==> config.mk <==
export PLATFORM = asap7
export DESIGN_NAME = rv_scoreboard
export DESIGN_NICKNAME = d
export VERILOG_FILES = /design/src/rtl/rv_scoreboard.sv
export SDC_FILE = /design/constraint.sdc
export NUM_CORES = 1
export LEC_CHECK = 0
export BUFFER_PORTS_ARGS = -buffer_cell BUFx3_ASAP7_75t_R
export CELL_PAD_IN_SITES_DETAIL_PLACEMENT = 0
export CELL_PAD_IN_SITES_GLOBAL_PLACEMENT = 2
export CORE_UTILIZATION = 25
export CORNER = BC
export DETAILED_ROUTE_END_ITERATION = 6
export PLACE_DENSITY_LB_ADDON = 0.1
export SETUP_SLACK_MARGIN = 30.0
export SLEW_MARGIN = 20
export SYNTH_ARGS = -nofsm -noshare
export SYNTH_HDL_FRONTEND = slang
export SYNTH_SLANG_ARGS = --single-unit
==> constraint.sdc <==
# times in ps, capacitances in fF
create_clock -name i_clk -period 240 [get_ports i_clk]
set_input_delay 24 -clock i_clk [delete_from_list [all_inputs] [get_ports i_clk]]
set_output_delay 24 -clock i_clk [all_outputs]
set_load 0.5 [all_outputs]
==> src/rtl/rv_scoreboard.sv <==
// -----------------------------------------------------------------------------
// rv_scoreboard
//
// Issue-side register scoreboard. Records the destination registers of
// in-flight long-latency operations (loads, mul/div) whose results are not
// yet on any forwarding path, and stalls decode while the next instruction
// reads, or overwrites, a register that is still pending. Entries are pushed
// at issue and retired in order by the write stage.
//
// Parameters:
//   DEPTH  number of outstanding long-latency writes (power of two, 2..8)
//   CNT_W  width of o_count, clog2(DEPTH)+1
//
// Ports:
//   i_clk, i_reset_n        clock, synchronous active-low reset
//   i_issue_valid/long/wr   issuing instruction qualifiers
//   i_issue_rd              destination of the issuing instruction
//   i_dec_rs1/rs2, i_dec_use_rs1/rs2  source operands and their use flags
//   i_wb_valid, i_wb_rd     in-order retire of a long-latency result
//   i_flush                 suppresses the push in this cycle
//   o_stall                 hold decode (combinational)
//   o_full, o_empty, o_count  occupancy, derived from registered state
//   o_err                   sticky retire-order / underflow error
//
// Optional build macro RV_SCB_PERF_EN adds o_stall_cycles[31:0], a saturating
// count of cycles in which o_stall was asserted.
// -----------------------------------------------------------------------------
module rv_scoreboard #(
  parameter int DEPTH = 4,
  parameter int CNT_W = 3
) (
  input  logic             i_clk,
  input  logic             i_reset_n,
  input  logic             i_issue_valid,
  input  logic             i_issue_long,
  input  logic [4:0]       i_issue_rd,
  input  logic             i_issue_wr,
  input  logic [4:0]       i_dec_rs1,
  input  logic [4:0]       i_dec_rs2,
  input  logic             i_dec_use_rs1,
  input  logic             i_dec_use_rs2,
  input  logic             i_wb_valid,
  input  logic [4:0]       i_wb_rd,
  input  logic             i_flush,
  output logic             o_stall,
  output logic             o_full,
  output logic             o_empty,
  output logic [CNT_W-1:0] o_count,
  output logic             o_err
`ifdef RV_SCB_PERF_EN
  ,
  output logic [31:0]      o_stall_cycles
`endif
);

  localparam int PTR_W = (DEPTH > 1) ? $clog2(DEPTH) : 1;

  logic [DEPTH-1:0] valid_q, valid_d;
  logic [4:0]       rd_q [DEPTH];
  logic [PTR_W-1:0] wp_q, wp_d;
  logic [PTR_W-1:0] rp_q, rp_d;
  logic [CNT_W-1:0] cnt_q, cnt_d;
  logic             err_q, err_d;

  logic full, empty, pop, push;
  logic hit_rs1, hit_rs2, hit_rd;
  logic hz1, hz2, waw;

  assign full  = (cnt_q == CNT_W'(DEPTH));
  assign empty = (cnt_q == '0);
  assign pop   = i_wb_valid & ~empty;

  // Hazard lookup. The head entry being retired this cycle is skipped: the
  // write stage forwards that value, so the consumer may issue alongside it.
  always_comb begin
    hit_rs1 = 1'b0;
    hit_rs2 = 1'b0;
    hit_rd  = 1'b0;
    for (int i = 0; i < DEPTH; i++) begin
      if (valid_q[i] && !(pop && (PTR_W'(i) == rp_q))) begin
        if (rd_q[i] == i_dec_rs1)  hit_rs1 = 1'b1;
        if (rd_q[i] == i_dec_rs2)  hit_rs2 = 1'b1;
        if (rd_q[i] == i_issue_rd) hit_rd  = 1'b1;
      end
    end
  end

  // x0 is never a dependency.
  assign hz1 = i_dec_use_rs1 & (i_dec_rs1 != 5'd0) & hit_rs1;
  assign hz2 = i_dec_use_rs2 & (i_dec_rs2 != 5'd0) & hit_rs2;
  assign waw = i_issue_wr    & (i_issue_rd != 5'd0) & hit_rd;

  // A retire in the same cycle does not relieve a full table: the full term
  // looks at registered occupancy only, which keeps this path short.
  assign o_stall = i_issue_valid & (hz1 | hz2 | waw | (i_issue_long & full));

  assign push = i_issue_valid & i_issue_long & (i_issue_rd != 5'd0) &
                ~o_stall & ~i_flush;

  always_comb begin
    valid_d = valid_q;
    wp_d    = wp_q;
    rp_d    = rp_q;
    cnt_d   = cnt_q;
    err_d   = err_q;

    if (pop) begin
      valid_d[rp_q] = 1'b0;
      rp_d          = rp_q + PTR_W'(1);
    end
    // Push and pop never target the same slot: a push needs a free slot,
    // and with a free slot at wp the head at rp is a different entry.
    if (push) begin
      valid_d[wp_q] = 1'b1;
      wp_d          = wp_q + PTR_W'(1);
    end

    unique case ({push, pop})
      2'b10:   cnt_d = cnt_q + CNT_W'(1);
      2'b01:   cnt_d = cnt_q - CNT_W'(1);
      default: cnt_d = cnt_q;
    endcase

    // Retire on an empty table, or of a register other than the head, is a
    // pipeline bookkeeping fault; it latches until reset.
    if (i_wb_valid && (empty || (rd_q[rp_q] != i_wb_rd))) begin
      err_d = 1'b1;
    end
  end

  // NOTE: sequential state uses non-blocking assignments so every register
  // samples its next value from the same pre-edge snapshot.
  always_ff @(posedge i_clk) begin
    if (!i_reset_n) begin
      valid_q <= '0;
      wp_q    <= '0;
      rp_q    <= '0;
      cnt_q   <= '0;
      err_q   <= 1'b0;
    end else begin
      valid_q <= valid_d;
      wp_q    <= wp_d;
      rp_q    <= rp_d;
      cnt_q   <= cnt_d;
      err_q   <= err_d;
    end
  end

  // NOTE: the register-number array has no reset; an entry is only ever
  // consulted when its valid bit (which is reset) is set.
  always_ff @(posedge i_clk) begin
    if (push) begin
      rd_q[wp_q] <= i_issue_rd;
    end
  end

  assign o_full  = full;
  assign o_empty = empty;
  assign o_count = cnt_q;
  assign o_err   = err_q;

`ifdef RV_SCB_PERF_EN
  logic [31:0] stall_cycles_q;

  always_ff @(posedge i_clk) begin
    if (!i_reset_n) begin
      stall_cycles_q <= '0;
    end else if (o_stall && (stall_cycles_q != 32'hFFFF_FFFF)) begin
      stall_cycles_q <= stall_cycles_q + 32'd1;
    end
  end

  assign o_stall_cycles = stall_cycles_q;
`endif

endmodule

==> qor.yml, run 1 <==
timing:
  slew_headroom_pct: 70.0
  tightest_slew_ps: 96.1
  hold_violations: 0
  finalCritPeriodShare_pct: 122
  fmaxAchievable_mhz: 3410
  skew_ps: 3.43
  slew_violations: 0
  setup_slack_ps: -53.6
  rsz0062_at_grt: "true"
  setup_viol: 30
  period_needed_ps: 294
detailed_routing:
  wl_m4_um: 50
  wirelength_m2_um: 553
  vias: 3190
  routed_wl_um: 1160
  drt_iter0_markers: 47
  routed_via_density: 6.32
  dr.pass1.iters: 2
  dr_wl_m3_um: 520
  wl_per_cell_um: 2.29
  drc: 0
  drtAntennaViolNets: 0
die:
  core_area_sq_um: 162
  fp.dieW_um: 14.8
  chipHeight_um: 14.8
  dieArea_sq_um: 219
  row_count: 47
  io_pins: 36
  initial_utilization_pct: 25.3
worst_setup_path:
  cpMostUsedCell: "BUFx3"
  cp_max_fo: 5
  critPathRequiredTime_ps: 216
  cp-start-kind: "flop"
  cp_slowest_stage_delay_ps: 55
  path_class: "flop to primary output"
  arrival_ps: 270
  crit_path_end_kind: "primary output"
  critPathSlowestCell: "DFFHQNx2"
  crit_chain: "XOR2x2 > AND5x2 > AO32x1 > AOI221x1 > BUFx3 > OA211x2 > AOI21x1 > BUFx3"
yosys:
  seq_area_frac_synth_pct: 24.3
  synth.distinct_cells: 34
  netlist_instances: 312
  synth_nets: 341
  ys_ff_latch: 34
  ys.warnings.count: 1
  synth_ff_type: "DFFHQNx1"
  synth.avg_cell_area_sq_um: 0.131
  ys_async_sr_fraction_pct: 0
  syn_area_sq_um: 40.9
global_routing:
  grt_max_degree: 21
  grt.overflow.total: 0
  grt_pass1_vias: 3006
  grt_usage_pct: 6.75
  grt_pass1_wl_um: 1710
clock_tree:
  clock-sinks: 34
  clk_path_buf_depth: 2
  path_clk_slew_ps: 20
  root_buffer: "BUFx4"
  clkLatencyLatePin_ps: 44
  cts_tree: "built"
  numCtsBuffers: 5
  htreeDepth: 2
power:
  power_density_nw_per_um2: 14900
  total_power_uw: 803
  p_leak_nw: 41.4
  ir_drop_uv: 3080
cells_and_area:
  ff_latch_area_sq_um: 10.0
  final.fill_count: 829
  diodes: 0
  final_nets: 439
  final_util_pct: 33.4
  drive_above_1_share_pct: 58.4
  multiInputGateArea_sq_um: 28.2
  syn_to_final_growth_pct: 32.0
outcome:
  status: "finished, violations left"
  violations: "negative setup slack"
min_path:
  holdCritPathClass: "primary input to flop"
placed_design:
  pre_cts_ws_ps: -20.5
  finalWeightedCongestion: 0.538
  dpl.hpwl_um: 936
  port_buffers: 35
job:
  maxCapViolCount: 0
==> metal layers <==
layer | part of all wire, % | vias up | GRT usage [%]
M1 | - | 1274 | -
M2 | 48 | 1776 | 16.9
M3 | 45 | 108 | 12.5
M4 | 4.3 | 32 | 1.59
M5 | 2.9 | 0 | 1.92
M6 | 0 | 0 | 0
M7 | 0 | - | 0
==> synthesized netlist by cell type, types with 6 or more instances <==
cell type	count	share of area [%]
XOR2x2	64	25
INVx1	37	4.0
DFFHQNx1	34	24
AND3x1	31	6.6
AO21x1	21	4.5
NAND2x1	15	3.2
AO21x2	14	3.5
BUFx6f	10	3.6
AND2x2	9	1.9
AND5x1	9	2.6
OA211x2	8	2.3
OA21x2	7	1.7
OR4x1	7	1.7
AND4x1	6	1.5
==> area by class of cell <==
cell class / count / share of cell area [%]
well taps: 94 / 5.08
inverters: 38 / 3.22
flip-flops and latches: 34 / 18.6
multi-input cells: 226 / 52.3
clock buffers: 8 / 2.41
repair buffers: 105 / 18.4
==> worst max-delay path, delay by kind of cell (launching register included) <==
| family | cells | cell delay, ps |
|---|---|---|
| simple gates | 1 | 30 |
| xor+xnor | 1 | 29 |
| compound gates | 4 | 77 |
| flops | 1 | 55 |
| buf+inv | 2 | 32 |
==> cell usage in the layout (no fill, tap or decap), drive strengths merged, types with 8 or more instances in the layout <==
cell type  netlist  final
OA211            8      8
AO21            35     35
NAND2           17     17
AND2             9      9
AND5            11     11
DFFHQN          34     34
XOR2            64     64
INV             38     38
BUF             14    113
AND3            31     31
==> where the power goes <==
group	switching, mW	total, mW	internal [mW]
sequential	0.0264	0.271	0.245
clock	0.0859	0.229	0.143
combinational	0.108	0.303	0.195
total	0.220	0.803	0.583
==> flip-flops by register name, summed over array words and instances (netlist names), named ones only <==
| name | cells |
|---|---|
| rd_q | 20 |
| o_count | 3 |
| o_err | 1 |
| wp_q | 2 |
| valid_q | 4 |
| rp_q | 2 |
==> cell families (layout without fill, tap and decap cells) <==
logic type	after synthesis	after routing	share of synthesized area (%)
buf+inv	52	151	8.64
flops	34	34	24.3
xor+xnor	65	65	25.5
simple gates	93	93	23.1
compound gates	68	68	18.5
==> per-stage QoR <==
| step | hold WS [ps] | cells | TNS, ps | instance area [sq um] |
|---|---|---|---|---|
| floorplan | 38.5 | 312 | -506 | 40.9 |
| global placement | 46.8 | 487 | -481 | 50.6 |
| detailed placement | 46.6 | 487 | -484 | 50.6 |
| CTS | 6.52 | 503 | -700 | 53.7 |
| global route | 6.14 | 505 | -911 | 53.9 |
| finish | 7.08 | 505 | -749 | 53.9 |
==> worst paths after layout <==
check | startpoint | end | slack, ps | cells past startpoint
worst max register to register | o_count[1] | o_count[0] | -31 | 11
worst min register to register | o_err | o_err | 47 | 2
worst max-delay path | rd_q[2][3] | o_stall | -54 | 8
worst min-delay path | i_issue_rd[0] | rd_q[0][0] | 7 | 3
==> timing repair <==
action / CTS / global route
setup buffers: 6 / 2
resized for setup: 15 / 1
cloned: 1 / 0
pin swaps: 24 / 10
endpoints found under the hold margin: 2 / 0
endpoints found under the setup margin: 31 / 31
hold buffers: 1 / 0
Note: power is estimated with default switching activity, not from simulation.
==> inputs of run 2 (changes only) <==
--- a/config.mk
+++ b/config.mk
@@ -17,3 +17,4 @@
 export SYNTH_ARGS = -nofsm -noshare
 export SYNTH_HDL_FRONTEND = slang
 export SYNTH_SLANG_ARGS = --single-unit
+export TNS_END_PERCENT = 10
==> run 2 against run 1 <==
The run still ends with negative setup slack unresolved. Via count down 2.2%. Core utilization down 0.58 points. Clock skew down 1.0 ps. Maximum frequency up 2.3%. Sequential cell count unchanged. Largest cell class unchanged. Largest power group unchanged. Highest routed layer unchanged.
==> qor.yml, run 2 (same netlist as run 1, synthesis figures left out) <==
outcome:
  status: "finished, violations left"  # unchanged
  violations: "negative setup slack"  # unchanged
power:
  power_density_nw_per_um2: 13600  # was 14900 nW/um^2
  p_leak_nw: 40.6  # was 41.4 nW
  switching_power_uw: 221  # was 220 uW
  seq_power_share_pct: 38.0  # was 33.8%
  internal_power_uw: 498  # was 583 uW
  power_frac_comb_pct: 41.6  # was 37.7%
  sw_frac_of_total_pct: 30.7  # was 27.4%
  clkPwrFrac_pct: 20.4  # was 28.5%
  ir_drop_uv: 2610  # was 3080 uV
detailed_routing:
  vias: 3119  # was 3190
  routed_wl_um: 1130  # was 1160 um
  routed_via_density: 6.15  # was 6.32
  drtAntennaViolNets: 0  # unchanged
  drt_iter0_markers: 55  # was 47
  dr.pass1.iters: 4  # was 2
  wl_m4_um: 52  # was 50 um
  wirelength_m2_um: 529  # was 553 um
  wl_per_cell_um: 2.23  # was 2.29 um
  dr_wl_m3_um: 516  # was 520 um
  drc: 0  # unchanged
timing:
  setup_viol: 30  # unchanged
  hold_violations: 0  # unchanged
  setup_slack_ps: -47.0  # was -53.6 ps
  rsz0062_at_grt: "true"  # unchanged
  slew_violations: 0  # unchanged
  hold_slack_ps: 10.9  # was 7.08 ps
  finalCritPeriodShare_pct: 120  # was 122%
  skew_ps: 2.41  # was 3.43 ps
  period_needed_ps: 287  # was 294 ps
  slew_headroom_pct: 73.1  # was 70.0%
  tightest_slew_ps: 86.0  # was 96.1 ps
  fmaxAchievable_mhz: 3480  # was 3410 MHz
clock_tree:
  numCtsBuffers: 5  # unchanged
  clk_path_buf_depth: 2  # unchanged
  path_clk_slew_ps: 19  # was 20 ps
  htreeDepth: 2  # unchanged
  clkLatencyLatePin_ps: 44  # about the same
  cts_tree: "built"  # unchanged
  root_buffer: "BUFx4"  # unchanged
  clock-sinks: 34  # unchanged
global_routing:
  grt.overflow.total: 0  # unchanged
  grt_usage_pct: 6.59  # was 6.75%
  grt_pass1_wl_um: 1680  # was 1710 um
  grt_max_degree: 21  # unchanged
  grt_pass1_vias: 2962  # was 3006
die:
  chipHeight_um: 14.8  # unchanged
  row_count: 47  # unchanged
  fp.dieW_um: 14.8  # unchanged
  core_area_sq_um: 162  # unchanged
  io_pins: 36  # unchanged
  initial_utilization_pct: 25.3  # unchanged
  dieArea_sq_um: 219  # unchanged
worst_setup_path:
  rrSetupSlack_ps: -41  # was -31 ps
  crit_chain: "BUFx3 > XOR2x2 > AND5x2 > AO32x1 > AOI221x1 > BUFx3 > OA211x2 > AOI21x1 > BUFx3"  # was XOR2x2 > AND5x2 > AO32x1 > AOI221x1 > BUFx3 > OA211x2 > AOI21x1 > BUFx3
  cp_slowest_stage_delay_ps: 45  # was 55 ps
  critPathTopFamily: "compound AO/OA/AOI/OAI gates"  # unchanged
  cpMostUsedCell: "BUFx3"  # unchanged
  critPathRequiredTime_ps: 216  # about the same
  cp_max_fo: 3  # was 5
  critPathSlowestCell: "DFFHQNx1"  # was DFFHQNx2
  arrival_ps: 263  # was 270 ps
  cp-start-kind: "flop"  # unchanged
  cp_num_buf_inv: 3  # was 2
  path_class: "flop to primary output"  # unchanged
  crit_path_end_kind: "primary output"  # unchanged
cells_and_area:
  final_nets: 441  # was 439
  diodes: 0  # unchanged
  largest_reg_flops: 20  # unchanged
  final_common_cell: "BUFx3"  # unchanged
  final_cells: 507  # was 505
  design_area_sq_um: 53.0  # was 53.9 sq um
  final_cell_mix: "95 x BUFx3, 64 x XOR2x2, 37 x INVx1"  # was 91 x BUFx3, 64 x XOR2x2, 37 x INVx1
  final_util_pct: 32.8  # was 33.4%
  largest_register: "rd_q"  # unchanged
  drive_above_1_share_pct: 57.9  # was 58.4%
  syn_to_final_growth_pct: 29.8  # was 32.0%
job:
  maxCapViolCount: 0  # unchanged
placed_design:
  port_buffers: 35  # unchanged
  placed_cells: 487  # unchanged
  place_area_sq_um: 50.5  # was 50.6 sq um
  dpl.hpwl_um: 921  # was 936 um
  finalWeightedCongestion: 0.556  # was 0.538
min_path:
  holdCritPathClass: "primary input to flop"  # unchanged
[run 2: power by group through the flow]
| stage | logic, mW | clock network, mW | registers, mW |
|---|---|---|---|
| finish | 0.299 | 0.147 | 0.273 |
| detailed placement | 0.289 | 0 | 0.281 |
| global placement | 0.290 | 0 | 0.281 |
| global route | 0.310 | 0.160 | 0.275 |
| CTS | 0.299 | 0.152 | 0.273 |
| floorplan | 0.206 | 0 | 0.279 |
[run 2: area by class of cell]
type | count | area, sq um
well taps | 94 | 2.74
inverters | 38 | 1.74
flip-flops and latches | 34 | 10.0
multi-input cells | 226 | 27.8
fillers | 830 | 109
repair buffers | 107 | 9.99
clock inverters | 3 | 0.248
clock buffers | 5 | 0.510
[run 2: final timing paths]
path                                    to  cells past startpoint  startpoint
worst max register to register  valid_q[2]                     11  o_count[2]
worst min register to register       o_err                      2       o_err
worst max-delay path               o_stall                      9  rd_q[0][0]
worst min-delay path               rp_q[0]                      3   i_reset_n
[run 2: tightest hold or removal path, cell delays in order]
cell,delay [ps]
BUFx2,10
BUFx3,18
AND3x1,14
[run 2: layer usage]
layer  global-route usage, %  up-vias  share of wire (%)
M7                         0        -                  0
M5                      1.90        0                2.7
M2                      15.7     1705                 47
M3                      12.7      103                 46
M1                         -     1278                  -
M4                      1.72       33                4.6
M6                         0        0                  0
[run 2: repair_timing]
item                                   CTS  global route
setup buffers                            9             1
cloned                                   1             0
endpoints found under the hold margin    4             0
pin swaps                               23             3
gates resized for setup                 12             4
setup endpoints to repair               30            30
hold buffers                             1             0
[run 2: per-stage QoR]
stage / setup slack, ps / total power, mW / TNS, ps
2_1_floorplan: -24.9 / 0.485 / -532
3_3_place_gp: -21.6 / 0.571 / -516
3_5_place_dp: -21.7 / 0.570 / -523
4_1_cts: -48.7 / 0.725 / -939
5_1_grt: -56.0 / 0.745 / -1176
6_report: -47.0 / 0.719 / -944
==> inputs of run 3 (changes only) <==
==> constraint.sdc (replaced) <==
# times in ps, capacitances in fF
create_clock -name i_clk -period 321 [get_ports i_clk]
set_input_delay 32.1 -clock i_clk [delete_from_list [all_inputs] [get_ports i_clk]]
set_output_delay 32.1 -clock i_clk [all_outputs]
set_load 0.5 [all_outputs]
==> run 3 against run 2 <==
The run now ends clean. Via count shrank 5.7%. Final cell count is 10% lower. Critical path depth down 2. Core utilization is 3.4 points lower.
==> qor.yml, run 3 (same netlist as run 1, synthesis figures left out) <==
die:
  row_count: 47  # unchanged
  chipHeight_um: 14.8  # unchanged
  initial_utilization_pct: 25.3  # unchanged
  io_pins: 36  # unchanged
  dieArea_sq_um: 219  # unchanged
  core_area_sq_um: 162  # unchanged
  fp.dieW_um: 14.8  # unchanged
power:
  clkPwrFrac_pct: 19.5  # was 20.4%
  sw_frac_of_total_pct: 29.3  # was 30.7%
  power_frac_comb_pct: 39.7  # was 41.6%
  p_leak_nw: 34.5  # was 40.6 nW
  ir_drop_uv: 1950  # was 2610 uV
  internal_power_uw: 357  # was 498 uW
  switching_power_uw: 148  # was 221 uW
  seq_power_share_pct: 40.8  # was 38.0%
  power_density_nw_per_um2: 10600  # was 13600 nW/um^2
detailed_routing:
  routed_via_density: 6.47  # was 6.15
  drt_iter0_markers: 28  # was 55
  vias: 2942  # was 3119
  drc: 0  # unchanged
  wl_per_cell_um: 2.39  # was 2.23 um
  dr.pass1.iters: 2  # was 4
  drtAntennaViolNets: 0  # unchanged
  routed_wl_um: 1090  # was 1130 um
worst_setup_path:
  worstSetupPathDepth: 7  # was 9
  path_class: "flop to primary output"  # unchanged
  crit_path_end_kind: "primary output"  # unchanged
  crit_chain: "XOR2x2 > AND5x1 > AO32x1 > AOI221x1 > OA211x2 > AOI21x1 > BUFx3"  # was BUFx3 > XOR2x2 > AND5x2 > AO32x1 > AOI221x1 > BUFx3 > OA211x2 > AOI21x1 > BUFx3
  cp_slowest_stage_delay_ps: 51  # was 45 ps
  cp_max_fo: 4  # was 3
  critPathSlowestCell: "DFFHQNx2"  # was DFFHQNx1
  cp-start-kind: "flop"  # unchanged
  worstRegToRegCells: 9  # was 11
  arrival_ps: 257  # was 263 ps
  cp_num_buf_inv: 1  # was 3
  critPathRequiredTime_ps: 289  # was 216 ps
  critPathTopFamily: "compound AO/OA/AOI/OAI gates"  # unchanged
cells_and_area:
  design_area_sq_um: 47.5  # was 53.0 sq um
  diodes: 0  # unchanged
  ff_latch_area_sq_um: 10.0  # about the same
  syn_to_final_growth_pct: 16.4  # was 29.8%
  largest_reg_flops: 20  # unchanged
  drive_above_1_share_pct: 51.5  # was 57.9%
  final_nets: 391  # was 441
  final.fill_count: 801  # was 830
  final_cell_mix: "64 x XOR2x2, 57 x BUFx3, 37 x INVx1"  # was 95 x BUFx3, 64 x XOR2x2, 37 x INVx1
  final_common_cell: "XOR2x2"  # was BUFx3
  largest_register: "rd_q"  # unchanged
  multiInputGateArea_sq_um: 27.4  # was 27.8 sq um
clock_tree:
  htreeDepth: 2  # unchanged
  path_clk_slew_ps: 17  # was 19 ps
  holdBufCountCts: 0  # was 1
  clkLatencyLatePin_ps: 42  # was 44 ps
  clock-sinks: 34  # unchanged
  numCtsBuffers: 5  # unchanged
  root_buffer: "BUFx4"  # unchanged
  cts_tree: "built"  # unchanged
  clk_path_buf_depth: 2  # unchanged
min_path:
  whs_path_depth: 2  # was 3
  holdCritPathClass: "primary input to flop"  # unchanged
global_routing:
  grt_pass1_vias: 2849  # was 2962
  grt.overflow.total: 0  # unchanged
  grt_usage_pct: 6.33  # was 6.59%
  grt_pass1_wl_um: 1610  # was 1680 um
  grt_max_degree: 21  # unchanged
placed_design:
  finalWeightedCongestion: 0.576  # was 0.556
  port_buffers: 35  # unchanged
  dpl.hpwl_um: 855  # was 921 um
  place_area_sq_um: 45.0  # was 50.5 sq um
timing:
  hold_violations: 0  # unchanged
  setup_viol: 0  # was 30
  finalCritPeriodShare_pct: 90.2
  tightest_slew_ps: 129  # was 86.0 ps
  hold_slack_ps: 9.75  # was 10.9 ps
  fmaxAchievable_mhz: 3450
  rsz0062_at_grt: "true"  # unchanged
  slew_violations: 0  # unchanged
  skew_ps: 2.77  # was 2.41 ps
  slew_headroom_pct: 59.8  # was 73.1%
  setup_tns_ps: 0  # was -944 ps
  period_needed_ps: 290
job:
  maxCapViolCount: 0  # unchanged
outcome:
  status: "finished, final reports clean"  # was finished, violations left
## run 3: final cells by class
cell class / instances / area share [%]
timing repair buffer: 57 / 10.5
clock buffer: 6 / 1.32
multi-input combinational: 226 / 57.7
sequential: 34 / 21.1
inverter: 38 / 3.65
tap: 94 / 5.77
## run 3: timing repair
item | 4_1_cts | 5_1_grt
pin swaps | 4 | 2
endpoints found under the setup margin | 1 | 1
resized for setup | 9 | 0
setup buffers | 14 | 6
## run 3: worst reg2reg max path, stage by stage (launching register included)
cell and delay [ps]:
DFFHQNx1 50, NAND3x2 22, INVx6 9, OR4x1 36, AO32x1 29, AOI221x1 22, BUFx3 19, AND5x2 47
NAND2x1 28, AO21x2 24
## run 3: per-layer routing
metal / wire length [um] / vias up / track usage (%)
M1: - / 1176 / -
M2: 469 / 1634 / 14.2
M3: 535 / 100 / 12.8
M4: 48 / 32 / 1.73
M5: 33 / 0 / 1.96
M6: 0 / 0 / 0
M7: 0 / - / 0
## run 3: power by group through the flow
stage / registers [mW] / clock network (mW) / logic (mW)
3_3_place_gp: 0.216 / 0 / 0.181
4_1_cts: 0.207 / 0.102 / 0.196
6_report: 0.206 / 0.0985 / 0.201
5_1_grt: 0.207 / 0.108 / 0.209
3_5_place_dp: 0.215 / 0 / 0.181
2_1_floorplan: 0.208 / 0 / 0.154
## run 3: path summary, 6_finish.rpt
check | from | endpoint | slack [ps]
worst max-delay path | rd_q[2][4] | o_stall | 31
worst min-delay path | i_reset_n | rp_q[0] | 10
worst max register to register | o_count[2] | rd_q[3][0] | 32
worst min register to register | o_err | o_err | 47
## run 3: through the flow
step	worst slack, ps	power (mW)	cells	util (%)
detailed placement	31.1	0.396	429	27.8
global route	22.8	0.524	455	29.4
CTS	22.6	0.506	449	29.1
floorplan	53.3	0.362	312	-
global placement	35.7	0.396	429	27.8
finish	31.5	0.505	455	29.4
